--- src/rtl/tx_serializer.sv ---
// Two-source message serializer: START word, LSB-first header, payload, optional parity.
// Define TX_PARITY_EN to append a parity cycle carrying the XOR of all payload words.
`ifndef TX_CMD_BITS
`define TX_CMD_BITS 2
`endif

module tx_serializer #(
   parameter int IO_BITS        = 2,
   parameter int PAYLOAD_CYCLES = 8
) (
   input  logic                              clk,
   input  logic                              reset,
   input  logic                              pf_command_valid,
   input  logic [`TX_CMD_BITS-1:0]           pf_command,
   output logic                              pf_command_started,
   input  logic [IO_BITS-1:0]                pf_data,
   input  logic                              ex_command_valid,
   input  logic [`TX_CMD_BITS-1:0]           ex_command,
   output logic                              ex_command_started,
   input  logic [IO_BITS-1:0]                ex_data,
   input  logic                              tx_block,
   output logic                              tx_active,
   output logic                              tx_owner_pf,
   output logic                              tx_data_next,
   output logic [$clog2(PAYLOAD_CYCLES):0]   tx_counter,
   output logic                              tx_done,
   output logic [IO_BITS-1:0]                tx_pins
);

   localparam int CMD_W = `TX_CMD_BITS;
   localparam int H     = CMD_W / IO_BITS;
   localparam int CW    = $clog2(PAYLOAD_CYCLES) + 1;
   localparam int HW    = (H > 1) ? $clog2(H) : 1;

   typedef enum logic [2:0] {
      S_IDLE, S_START, S_HEADER, S_PAYLOAD, S_PARITY
   } state_t;

   state_t              state_q, state_d;
   logic                owner_q, owner_d;
   logic [CMD_W-1:0]    hdr_q, hdr_d;
   logic [HW-1:0]       hcnt_q, hcnt_d;
   logic [CW-1:0]       cnt_q, cnt_d;
   logic [IO_BITS-1:0]  pins_q, pins_d;
   logic [IO_BITS-1:0]  word;
   logic                pf_start, ex_start;
   logic                last_pay;
`ifdef TX_PARITY_EN
   logic [IO_BITS-1:0]  par_q, par_d;
`endif

   assign word     = owner_q ? pf_data : ex_data;
   assign last_pay = (cnt_q == CW'(PAYLOAD_CYCLES - 1));

   always_comb begin
      state_d  = state_q;
      owner_d  = owner_q;
      hdr_d    = hdr_q;
      hcnt_d   = hcnt_q;
      cnt_d    = cnt_q;
      pins_d   = '0;
      pf_start = 1'b0;
      ex_start = 1'b0;
`ifdef TX_PARITY_EN
      par_d    = par_q;
`endif
      case (state_q)
         S_IDLE: begin
            // ex has priority; the header is latched now so the source may change it afterwards
            if (!tx_block && (ex_command_valid || pf_command_valid)) begin
               state_d  = S_START;
               owner_d  = !ex_command_valid;
               hdr_d    = ex_command_valid ? ex_command : pf_command;
               ex_start = ex_command_valid;
               pf_start = !ex_command_valid;
            end
         end
         S_START: begin
            pins_d  = IO_BITS'(1);
            hcnt_d  = '0;
            cnt_d   = '0;
            state_d = S_HEADER;
`ifdef TX_PARITY_EN
            par_d   = '0;
`endif
         end
         S_HEADER: begin
            pins_d = hdr_q[IO_BITS-1:0];
            hdr_d  = hdr_q >> IO_BITS;
            if (hcnt_q == HW'(H - 1)) state_d = S_PAYLOAD;
            else                      hcnt_d  = hcnt_q + 1'b1;
         end
         S_PAYLOAD: begin
            pins_d = word;
`ifdef TX_PARITY_EN
            par_d  = par_q ^ word;
`endif
            if (last_pay) begin
               cnt_d = '0;
`ifdef TX_PARITY_EN
               state_d = S_PARITY;
`else
               state_d = S_IDLE;
`endif
            end else begin
               cnt_d = cnt_q + 1'b1;
            end
         end
`ifdef TX_PARITY_EN
         S_PARITY: begin
            pins_d  = par_q;
            state_d = S_IDLE;
         end
`endif
         default: state_d = S_IDLE;
      endcase
   end

   always_ff @(posedge clk) begin
      if (reset) begin
         state_q <= S_IDLE;
         owner_q <= 1'b0;
         hdr_q   <= '0;
         hcnt_q  <= '0;
         cnt_q   <= '0;
         pins_q  <= '0;
`ifdef TX_PARITY_EN
         par_q   <= '0;
`endif
      end else begin
         state_q <= state_d;
         owner_q <= owner_d;
         hdr_q   <= hdr_d;
         hcnt_q  <= hcnt_d;
         cnt_q   <= cnt_d;
         pins_q  <= pins_d;
`ifdef TX_PARITY_EN
         par_q   <= par_d;
`endif
      end
   end

   assign pf_command_started = pf_start & ~reset;
   assign ex_command_started = ex_start & ~reset;
   assign tx_active          = (state_q != S_IDLE);
   assign tx_owner_pf        = owner_q & tx_active;
   assign tx_data_next       = (state_q == S_PAYLOAD);
   assign tx_pins            = pins_q;

   always_comb begin
      tx_counter = '0;
      if (state_q == S_PAYLOAD)     tx_counter = cnt_q;
      else if (state_q == S_PARITY) tx_counter = CW'(PAYLOAD_CYCLES);
   end

`ifdef TX_PARITY_EN
   assign tx_done = (state_q == S_PARITY);
`else
   assign tx_done = (state_q == S_PAYLOAD) && last_pay;
`endif

endmodule

--- config.mk ---
export PLATFORM = asap7
export DESIGN_NAME = tx_serializer
export DESIGN_NICKNAME = d
export VERILOG_FILES = /design/src/rtl/tx_serializer.sv
export SDC_FILE = /design/constraint.sdc
export NUM_CORES = 1
export LEC_CHECK = 0
export BUFFER_PORTS_ARGS = -buffer_cell BUFx2_ASAP7_75t_R
export CELL_PAD_IN_SITES_DETAIL_PLACEMENT = 0
export CELL_PAD_IN_SITES_GLOBAL_PLACEMENT = 1
export CORE_MARGIN = 1.2
export CORE_UTILIZATION = 39
export CORNER = BC
export CTS_BUF_LIST = BUFx8_ASAP7_75t_R BUFx16f_ASAP7_75t_R
export CTS_CLUSTER_SIZE = 40
export DETAILED_ROUTE_END_ITERATION = 10
export PLACE_DENSITY = 0.82
export SKIP_CTS_REPAIR_TIMING = 1
export SLEW_MARGIN = 20
export SYNTH_ARGS = -nofsm -noshare
export SYNTH_HDL_FRONTEND = slang
export SYNTH_SLANG_ARGS = --single-unit
--- constraint.sdc ---
# times in ps, capacitances in fF
create_clock -name clk -period 410 [get_ports clk]
set_input_delay 82 -clock clk [delete_from_list [all_inputs] [get_ports clk]]
set_output_delay 82 -clock clk [all_outputs]
set_load 1 [all_outputs]
==> results.cfg, run 1 <==
[detailed_routing]
viasPerCell = 5.263
drt_iter0_drc = 9
drt-m2-wl_um = 65
first_pass_iters = 2
wl_m3_um = 68
wl_um = 163
wire_per_inst_um = 1.190
ant_nets = 0
top_layer_used = M5
vias = 721
drc = 0
m4_length_um = 13

[worst_setup_path]
path_max_fanout = 10
worst_setup_path_end_kind = output pin
crit_buf_inv = 1
cp_cell_sequence = NAND2x2 > NOR2x2 > OA211x2 > AND2x2 > BUFx2
cpLargestDelayFamily = flip-flops
worstPathArrival_ps = 189
critical_path_class = reg2out
slowest_stage = DFFHQNx1
start_kind = flip-flop
required_ps = 328
cpPeakStageDelay_ps = 61

[placement]
io_buffer_count = 24
dp_hpwl_um = 138.8
routabilityCongestion = 0.4623
place_ws_ps = 139.7

[finish]
final_common_cell = BUFx2
final_nets = 117
final.fill_count = 138
diodes = 0
synthToLayoutAreaGrowth_pct = 33.01
layout_common_cells = BUFx2 (24), INVx1 (15), AND2x2 (13)
drive_gt1_share_pct = 46.60
post-route-util_pct = 55.75

[global_route]
globalRouteOverflowTotal = 0
grt.total_usage_pct = 4.331
grt_max_degree = 11
grt_pass1_wl_um = 285
grt_pass1_vias = 735

[clock_tree]
root_buffer = BUFx8
cts_buffer_depth = 2
clk_latency_ps = 32
tritoncts = built
clk_pin_slew_ps = 8
cts_sinks = 11
cts_buffers = 3
cts_max_level = 1

[sta]
hold_viol_final = 0
fmaxAchievable_ghz = 3.688
period_share_pct = 66.13
rsz0062_at_grt = false
worstMarginPinSlew_ps = 69.72
relSlewSlack_pct = 78.21
clock_skew_ps = 0.6559
hold_slack_ps = 37.52
report.final.slew_viol_count = 0
setup_tns_ps = 0
fin_crit_ps = 271.1
finalSetupViolations = 0
setup_ws_ps = 138.9

[synthesis]
ys_seq_area_share_pct = 35.09
avgSynthCellArea_um2 = 0.1187
yosysUniqueCellTypes = 18
syn_area_um2 = 9.142
mappedNetlistNets = 90
yosysWarningCount = 1
ys_ff_latch = 11
synth_cells = 77

[floorplan]
dieArea_um2 = 52.43
core_um2 = 21.81
rows = 17
die_x_um = 7.241
num_io_pins = 25
start_util_pct = 41.91
die-height_um = 7.241

[outcome]
outcome = complete, no violations

[job]
cap_viol_max_count = 0

[power_and_ir_drop]
power.density_mw_per_mm2 = 9612
p_leak_nw = 7.278
vdd_drop_max_uv = 3899

[min_path]
hold_path.class = reg2reg
==> final cells by class <==
type / instances / area [um2] / share of cell area (%)
Clock inverter: 1 / 0.04374 / 0.3597
Inverter: 14 / 0.6124 / 5.036
Timing Repair Buffer: 24 / 1.750 / 14.39
Sequential cell: 11 / 3.208 / 26.38
Tap cell: 34 / 0.9914 / 8.153
Multi-Input combinational cell: 50 / 5.030 / 41.37
Clock buffer: 3 / 0.5249 / 4.317
==> worst reg2reg max path: cells and delay by family, from the launching register on <==
family,cells,stage delay [ps]
flops,1,63
compound gates,1,16
simple gates,3,76
==> per-stage QoR <==
step | std cells | total power, mW | instance area, um2
floorplan | 77 | 0.06532 | 9.142
global placement | 133 | 0.06990 | 11.59
detailed placement | 133 | 0.06999 | 11.59
CTS | 137 | 0.1179 | 12.16
global route | 137 | 0.1208 | 12.16
finish | 137 | 0.1169 | 12.16
==> cells in the mapped netlist <==
library cell | n | area share [%]
OR3x1 | 2 | 1.9
AOI211x1 | 2 | 3.8
OA21x2 | 3 | 3.3
INVx1 | 14 | 6.7
AO21x1 | 11 | 11
AO32x1 | 3 | 3.8
OAI21x1 | 1 | 1.3
AND3x1 | 5 | 4.8
NAND2x2 | 1 | 1.6
AOI21x1 | 1 | 1.3
AND3x4 | 1 | 2.2
AND2x2 | 13 | 12
NOR2x1 | 3 | 2.9
NOR2x2 | 1 | 1.6
DFFHQNx1 | 11 | 35
NAND2x1 | 1 | 0.96
BUFx6f | 2 | 3.2
OA211x2 | 2 | 2.6
==> sequential cells by signal (all words and copies together), names as in the netlist <==
signal / count
cnt_q: 4
hdr_q: 2
state_q: 2
tx_pins: 2
owner_q: 1
==> path summary, 6_finish.rpt <==
path | start | endpoint | slack, ps | depth (start not counted)
worst max-delay path | state_q[1] | pf_command_started | 139 | 5
worst min-delay path | cnt_q[3] | cnt_q[3] | 38 | 1
worst max register to register | state_q[1] | cnt_q[0] | 251 | 4
worst min register to register | cnt_q[3] | cnt_q[3] | 38 | 1
==> power by group <==
part           switching, mW  internal, mW
registers            0.00380        0.0442
clock network         0.0146        0.0336
logic                0.00950        0.0113
==> cell families (layout without fill, tap and decap cells) <==
kind of cell	after synthesis	count (layout)	synth area share [%]
AND/OR/NAND/NOR	27	27	28.39
AO/OA/AOI/OAI	23	23	26.63
buffers and inverters	16	42	9.888
flip-flops	11	11	35.09
==> per-layer routing <==
layer	vias up	GRT usage (%)
M7	-	0
M6	0	0
M5	0	3.000
M4	16	2.354
M3	41	7.592
M2	357	8.623
M1	307	-
No activity file was read; power rests on OpenSTA's default activity.
==> run 2, diff against run 1 <==
--- a/config.mk
+++ b/config.mk
@@ -5,16 +5,17 @@
 export SDC_FILE = /design/constraint.sdc
 export NUM_CORES = 1
 export LEC_CHECK = 0
+export ABC_AREA = 1
 export BUFFER_PORTS_ARGS = -buffer_cell BUFx2_ASAP7_75t_R
 export CELL_PAD_IN_SITES_DETAIL_PLACEMENT = 0
 export CELL_PAD_IN_SITES_GLOBAL_PLACEMENT = 1
 export CORE_MARGIN = 1.2
-export CORE_UTILIZATION = 39
+export CORE_UTILIZATION = 38
 export CORNER = BC
 export CTS_BUF_LIST = BUFx8_ASAP7_75t_R BUFx16f_ASAP7_75t_R
 export CTS_CLUSTER_SIZE = 40
 export DETAILED_ROUTE_END_ITERATION = 10
-export PLACE_DENSITY = 0.82
+export PLACE_DENSITY = 0.77
 export SKIP_CTS_REPAIR_TIMING = 1
 export SLEW_MARGIN = 20
 export SYNTH_ARGS = -nofsm -noshare
==> constraint.sdc (replaced) <==
# times in ps, capacitances in fF
create_clock -name clk -period 250 [get_ports clk]
set_input_delay 50 -clock clk [delete_from_list [all_inputs] [get_ports clk]]
set_output_delay 50 -clock clk [all_outputs]
set_load 1 [all_outputs]
==> results.cfg, run 2 <==
[outcome]
outcome = complete, no violations

[finish]
stdcell_count = 152
ff_latch_area_um2 = 3.208
fin_area_um2 = 13.68
final_common_cell = BUFx2
top_register = cnt_q
final.fill_count = 166
synthToLayoutAreaGrowth_pct = 27.79
diodes = 0
final_nets = 128
multi_input_area_um2 = 6.328
layout_common_cells = BUFx2 (24), NAND2x1 (14), INVx1 (13)
largest_reg_flops = 4
drive_gt1_share_pct = 39.47
post-route-util_pct = 50.90

[clock_tree]
cts_max_level = 1
cts_sinks = 11
clk_pin_slew_ps = 9
clk_latency_ps = 32
root_buffer = BUFx8
cts_buffer_depth = 2
tritoncts = built
cts_buffers = 3

[synthesis]
synth_commonest_cells = NAND2x1 (14), INVx1 (12), DFFHQNx1 (11)
yosysWarningCount = 1
ys_ff_latch = 11
synth_cells = 90
yosysUniqueCellTypes = 20
synthTopCellsByArea = DFFHQNx1 (30%), NAND2x1 (11%), OAI21x1 (11%)
synth-main-ff-cell = DFFHQNx1
syn_area_um2 = 10.70
ys_seq_area_share_pct = 29.97
synth_top_area_share_pct = 29.97
mappedNetlistNets = 103
avgSynthCellArea_um2 = 0.1189
yosysMostFrequentCell = NAND2x1
async_flop_share_pct = 0
synth_top_cell_by_area = DFFHQNx1

[floorplan]
core_um2 = 26.87
num_io_pins = 25
rows = 19
dieArea_um2 = 59.38
die_x_um = 7.706
start_util_pct = 39.83
die-height_um = 7.706

[detailed_routing]
first_pass_iters = 2
drt_iter0_drc = 13
viasPerCell = 4.822
vias = 733
drc = 0
wl_um = 178
ant_nets = 0
wire_per_inst_um = 1.171

[sta]
hold_viol_final = 0
period_share_pct = 90.35
report.final.slew_viol_count = 0
clock_skew_ps = 0.7880
fin_crit_ps = 225.9
rsz0062_at_grt = false
setup_tns_ps = 0
hold_slack_ps = 30.20
relSlewSlack_pct = 81.81
worstMarginPinSlew_ps = 58.22
finalSetupViolations = 0
setup_ws_ps = 24.13
fmaxAchievable_ghz = 4.427

[worst_setup_path]
required_ps = 200
crit_buf_inv = 1
cp_common_cell = NAND2x2
cpPeakStageDelay_ps = 55
worst_setup_path_end_kind = output pin
path_max_fanout = 6
cp_cell_sequence = NAND2x2 > NOR2x2 > NAND2x2 > NOR2x1 > BUFx2
cpLargestDelayFamily = simple AND/OR/NAND/NOR gates
slowest_stage = DFFHQNx1
critical_path_class = reg2out
start_kind = flip-flop
worstPathArrival_ps = 176

[global_route]
globalRouteOverflowTotal = 0
grt_pass1_wl_um = 315
grt_pass1_vias = 779
grt_max_degree = 10
grt.total_usage_pct = 4.237

[power_and_ir_drop]
power_frac_clock_pct = 41.2
power.density_mw_per_mm2 = 14260
vdd_drop_max_uv = 5229
p_leak_nw = 8.023
p_int_mw = 0.1415
pwr-share-seq_pct = 39.3
switching_share_pct = 27.44
finalPower_mw = 0.1950
combPwrFrac_pct = 19.6
power_switching_mw = 0.05351

[placement]
post_dp_cell_area_um2 = 13.11
dp_cells = 148
io_buffer_count = 24
place_ws_ps = 51.81
dp_hpwl_um = 155
routabilityCongestion = 0.4708

[job]
cap_viol_max_count = 0

[min_path]
hold_path.class = in2reg
run 2: cell count changes in the layout (fill, tap and decap cells not counted), sizes merged, moves of 2 or more:
| cell | before | now |
|---|---|---|
| AO32 | 3 | 0 |
| AOI21 | 1 | 7 |
| AND2 | 13 | 6 |
| OA21 | 3 | 0 |
| AOI211 | 2 | 0 |
| AO21 | 11 | 3 |
| NOR2 | 4 | 12 |
| NAND2 | 2 | 16 |
| AND3 | 6 | 1 |
| NAND3 | 0 | 2 |
| OAI21 | 1 | 10 |
| OA211 | 2 | 0 |
run 2: power groups by stage:
stage	Sequential, mW	Clock [mW]	Combinational, mW
after global routing	0.0768	0.0836	0.0405
after CTS	0.0766	0.0809	0.0387
after floorplan	0.0756	0	0.0354
final	0.0766	0.0803	0.0382
after detailed placement	0.0783	0	0.0386
after global placement	0.0782	0	0.0384
run 2: final cells by class:
cell class | count | share of cell area, %
flip-flops and latches | 11 | 23.45
clock inverters | 1 | 0.3198
well taps | 38 | 8.102
inverters | 15 | 5.224
repair buffers | 24 | 12.79
clock buffers | 3 | 3.838
multi-input cells | 60 | 46.27
run 2: final timing paths:
| kind | from | end | slack, ps | cells after the start |
|---|---|---|---|---|
| max | state_q[1] | pf_command_started | 24 | 5 |
| min | reset | cnt_q[0] | 30 | 2 |
| max reg2reg | state_q[1] | owner_q | 106 | 4 |
| min reg2reg | hdr_q[0] | hdr_q[0] | 48 | 3 |
run 2: layer usage:
metal | GRT usage, % | wire, um
M7 | 0 | 0
M6 | 0 | 0
M5 | 3.161 | 13
M4 | 1.961 | 16
M3 | 7.853 | 84
M2 | 7.965 | 63
run 2: logic make-up (layout without fill, tap and decap cells):
logic type,count (synthesis),after routing,synth area share (%)
AO/OA/AOI/OAI,20,20,20.98
buffers and inverters,19,43,10.90
flip-flops,11,11,29.97
AND/OR/NAND/NOR,40,40,38.15
==> run 3, diff against run 2 <==
--- a/config.mk
+++ b/config.mk
@@ -15,7 +15,7 @@
 export CTS_BUF_LIST = BUFx8_ASAP7_75t_R BUFx16f_ASAP7_75t_R
 export CTS_CLUSTER_SIZE = 40
 export DETAILED_ROUTE_END_ITERATION = 10
-export PLACE_DENSITY = 0.77
+export PLACE_DENSITY = 0.85
 export SKIP_CTS_REPAIR_TIMING = 1
 export SLEW_MARGIN = 20
 export SYNTH_ARGS = -nofsm -noshare
==> results.cfg, run 3 (same netlist as run 2, synthesis figures left out) <==
[finish]
synthToLayoutAreaGrowth_pct = 27.79
multi_input_area_um2 = 6.328
top_register = cnt_q
ff_latch_area_um2 = 3.208
final_common_cell = BUFx2
stdcell_count = 152
largest_reg_flops = 4
layout_common_cells = BUFx2 (24), NAND2x1 (14), INVx1 (13)
drive_gt1_share_pct = 39.47
diodes = 0
final_nets = 128
final.fill_count = 152

[worst_setup_path]
cp_cell_sequence = NAND2x2 > NOR2x2 > NAND2x2 > NOR2x1 > BUFx2
slowest_stage = DFFHQNx1
crit_buf_inv = 1
required_ps = 200
start_kind = flip-flop
path_max_fanout = 6
cpLargestDelayFamily = simple AND/OR/NAND/NOR gates
cp_common_cell = NAND2x2
critical_path_class = reg2out
worstPathArrival_ps = 174
worst_setup_path_end_kind = output pin
cpPeakStageDelay_ps = 54

[detailed_routing]
vias = 708
viasPerCell = 4.658
first_pass_iters = 2
drc = 0
wl_um = 169
wire_per_inst_um = 1.112
ant_nets = 0
drt_iter0_drc = 9

[global_route]
grt.total_usage_pct = 3.982
grt_max_degree = 10
grt_pass1_vias = 749
globalRouteOverflowTotal = 0
grt_pass1_wl_um = 302

[min_path]
hold_path.class = in2reg

[sta]
rsz0062_at_grt = false
relSlewSlack_pct = 81.85
hold_viol_final = 0
period_share_pct = 89.64
fmaxAchievable_ghz = 4.462
report.final.slew_viol_count = 0
setup_ws_ps = 25.90
fin_crit_ps = 224.1
finalSetupViolations = 0
clock_skew_ps = 0.7061
worstMarginPinSlew_ps = 58.09
setup_tns_ps = 0

[power_and_ir_drop]
vdd_drop_max_uv = 6026
p_leak_nw = 8.023
power.density_mw_per_mm2 = 14170

[placement]
io_buffer_count = 24
routabilityCongestion = 0.4552
dp_hpwl_um = 152.3
dp_cells = 148
place_ws_ps = 51.89

[clock_tree]
root_buffer = BUFx8
clk_latency_ps = 32
tritoncts = built
clk_pin_slew_ps = 9
cts_buffers = 3
cts_max_level = 1
cts_sinks = 11
cts_buffer_depth = 2

[job]
cap_viol_max_count = 0

[floorplan]
dieArea_um2 = 59.38
die_x_um = 7.706
die-height_um = 7.706
rows = 19
core_um2 = 26.87
num_io_pins = 25
start_util_pct = 39.83

[outcome]
outcome = complete, no violations
[run 3: cell counts in the layout (fill, tap and decap cells not counted)]
Identical to the previous run, type by type.
[run 3: final cells by class]
type / instances / share of cell area [%]
multi-input combinational: 60 / 46.27
timing repair buffer: 24 / 12.79
clock inverter: 1 / 0.3198
clock buffer: 3 / 3.838
sequential: 11 / 23.45
tap: 38 / 8.102
inverter: 15 / 5.224
[run 3: worst reg2reg max path, delay by kind of cell, from the launching register on]
kind | cells | stage delay (ps)
AND/OR/NAND/NOR | 4 | 81
flip-flops | 1 | 54
[run 3: per-stage QoR]
step / util, % / power [mW] / hold slack [ps] / area, um2
after floorplan: - / 0.1110 / 46.36 / 10.70
after global placement: 48.78 / 0.1164 / 47.78 / 13.11
after detailed placement: 48.78 / 0.1166 / 47.35 / 13.11
after CTS: 50.90 / 0.1955 / 30.02 / 13.68
after global routing: 50.90 / 0.2004 / 30.83 / 13.68
final: 50.90 / 0.1938 / 30.14 / 13.68
[run 3: power breakdown]
part	total, mW	switching (mW)	internal [mW]	leakage (nW)
clock network	0.0793	0.0242	0.0551	0.473
logic	0.0380	0.0233	0.0147	5.75
registers	0.0765	0.00474	0.0718	1.80
total	0.194	0.0522	0.142	8.02
[run 3: worst paths after layout]
kind | slack (ps) | cells past startpoint | end | from
setup / recovery | 26 | 5 | pf_command_started | state_q[1]
hold / removal | 30 | 2 | cnt_q[0] | reset
setup reg to reg | 107 | 4 | owner_q | state_q[1]
hold reg to reg | 48 | 3 | hdr_q[0] | hdr_q[0]
[run 3: per-layer routing]
| layer | track usage (%) | wire length, um | vias to the layer above |
|---|---|---|---|
| M1 | - | - | 324 |
| M2 | 7.352 | 56 | 339 |
| M3 | 7.212 | 77 | 36 |
| M4 | 2.591 | 24 | 9 |
| M5 | 2.586 | 10 | 0 |
| M6 | 0 | 0 | 0 |
| M7 | 0 | 0 | - |
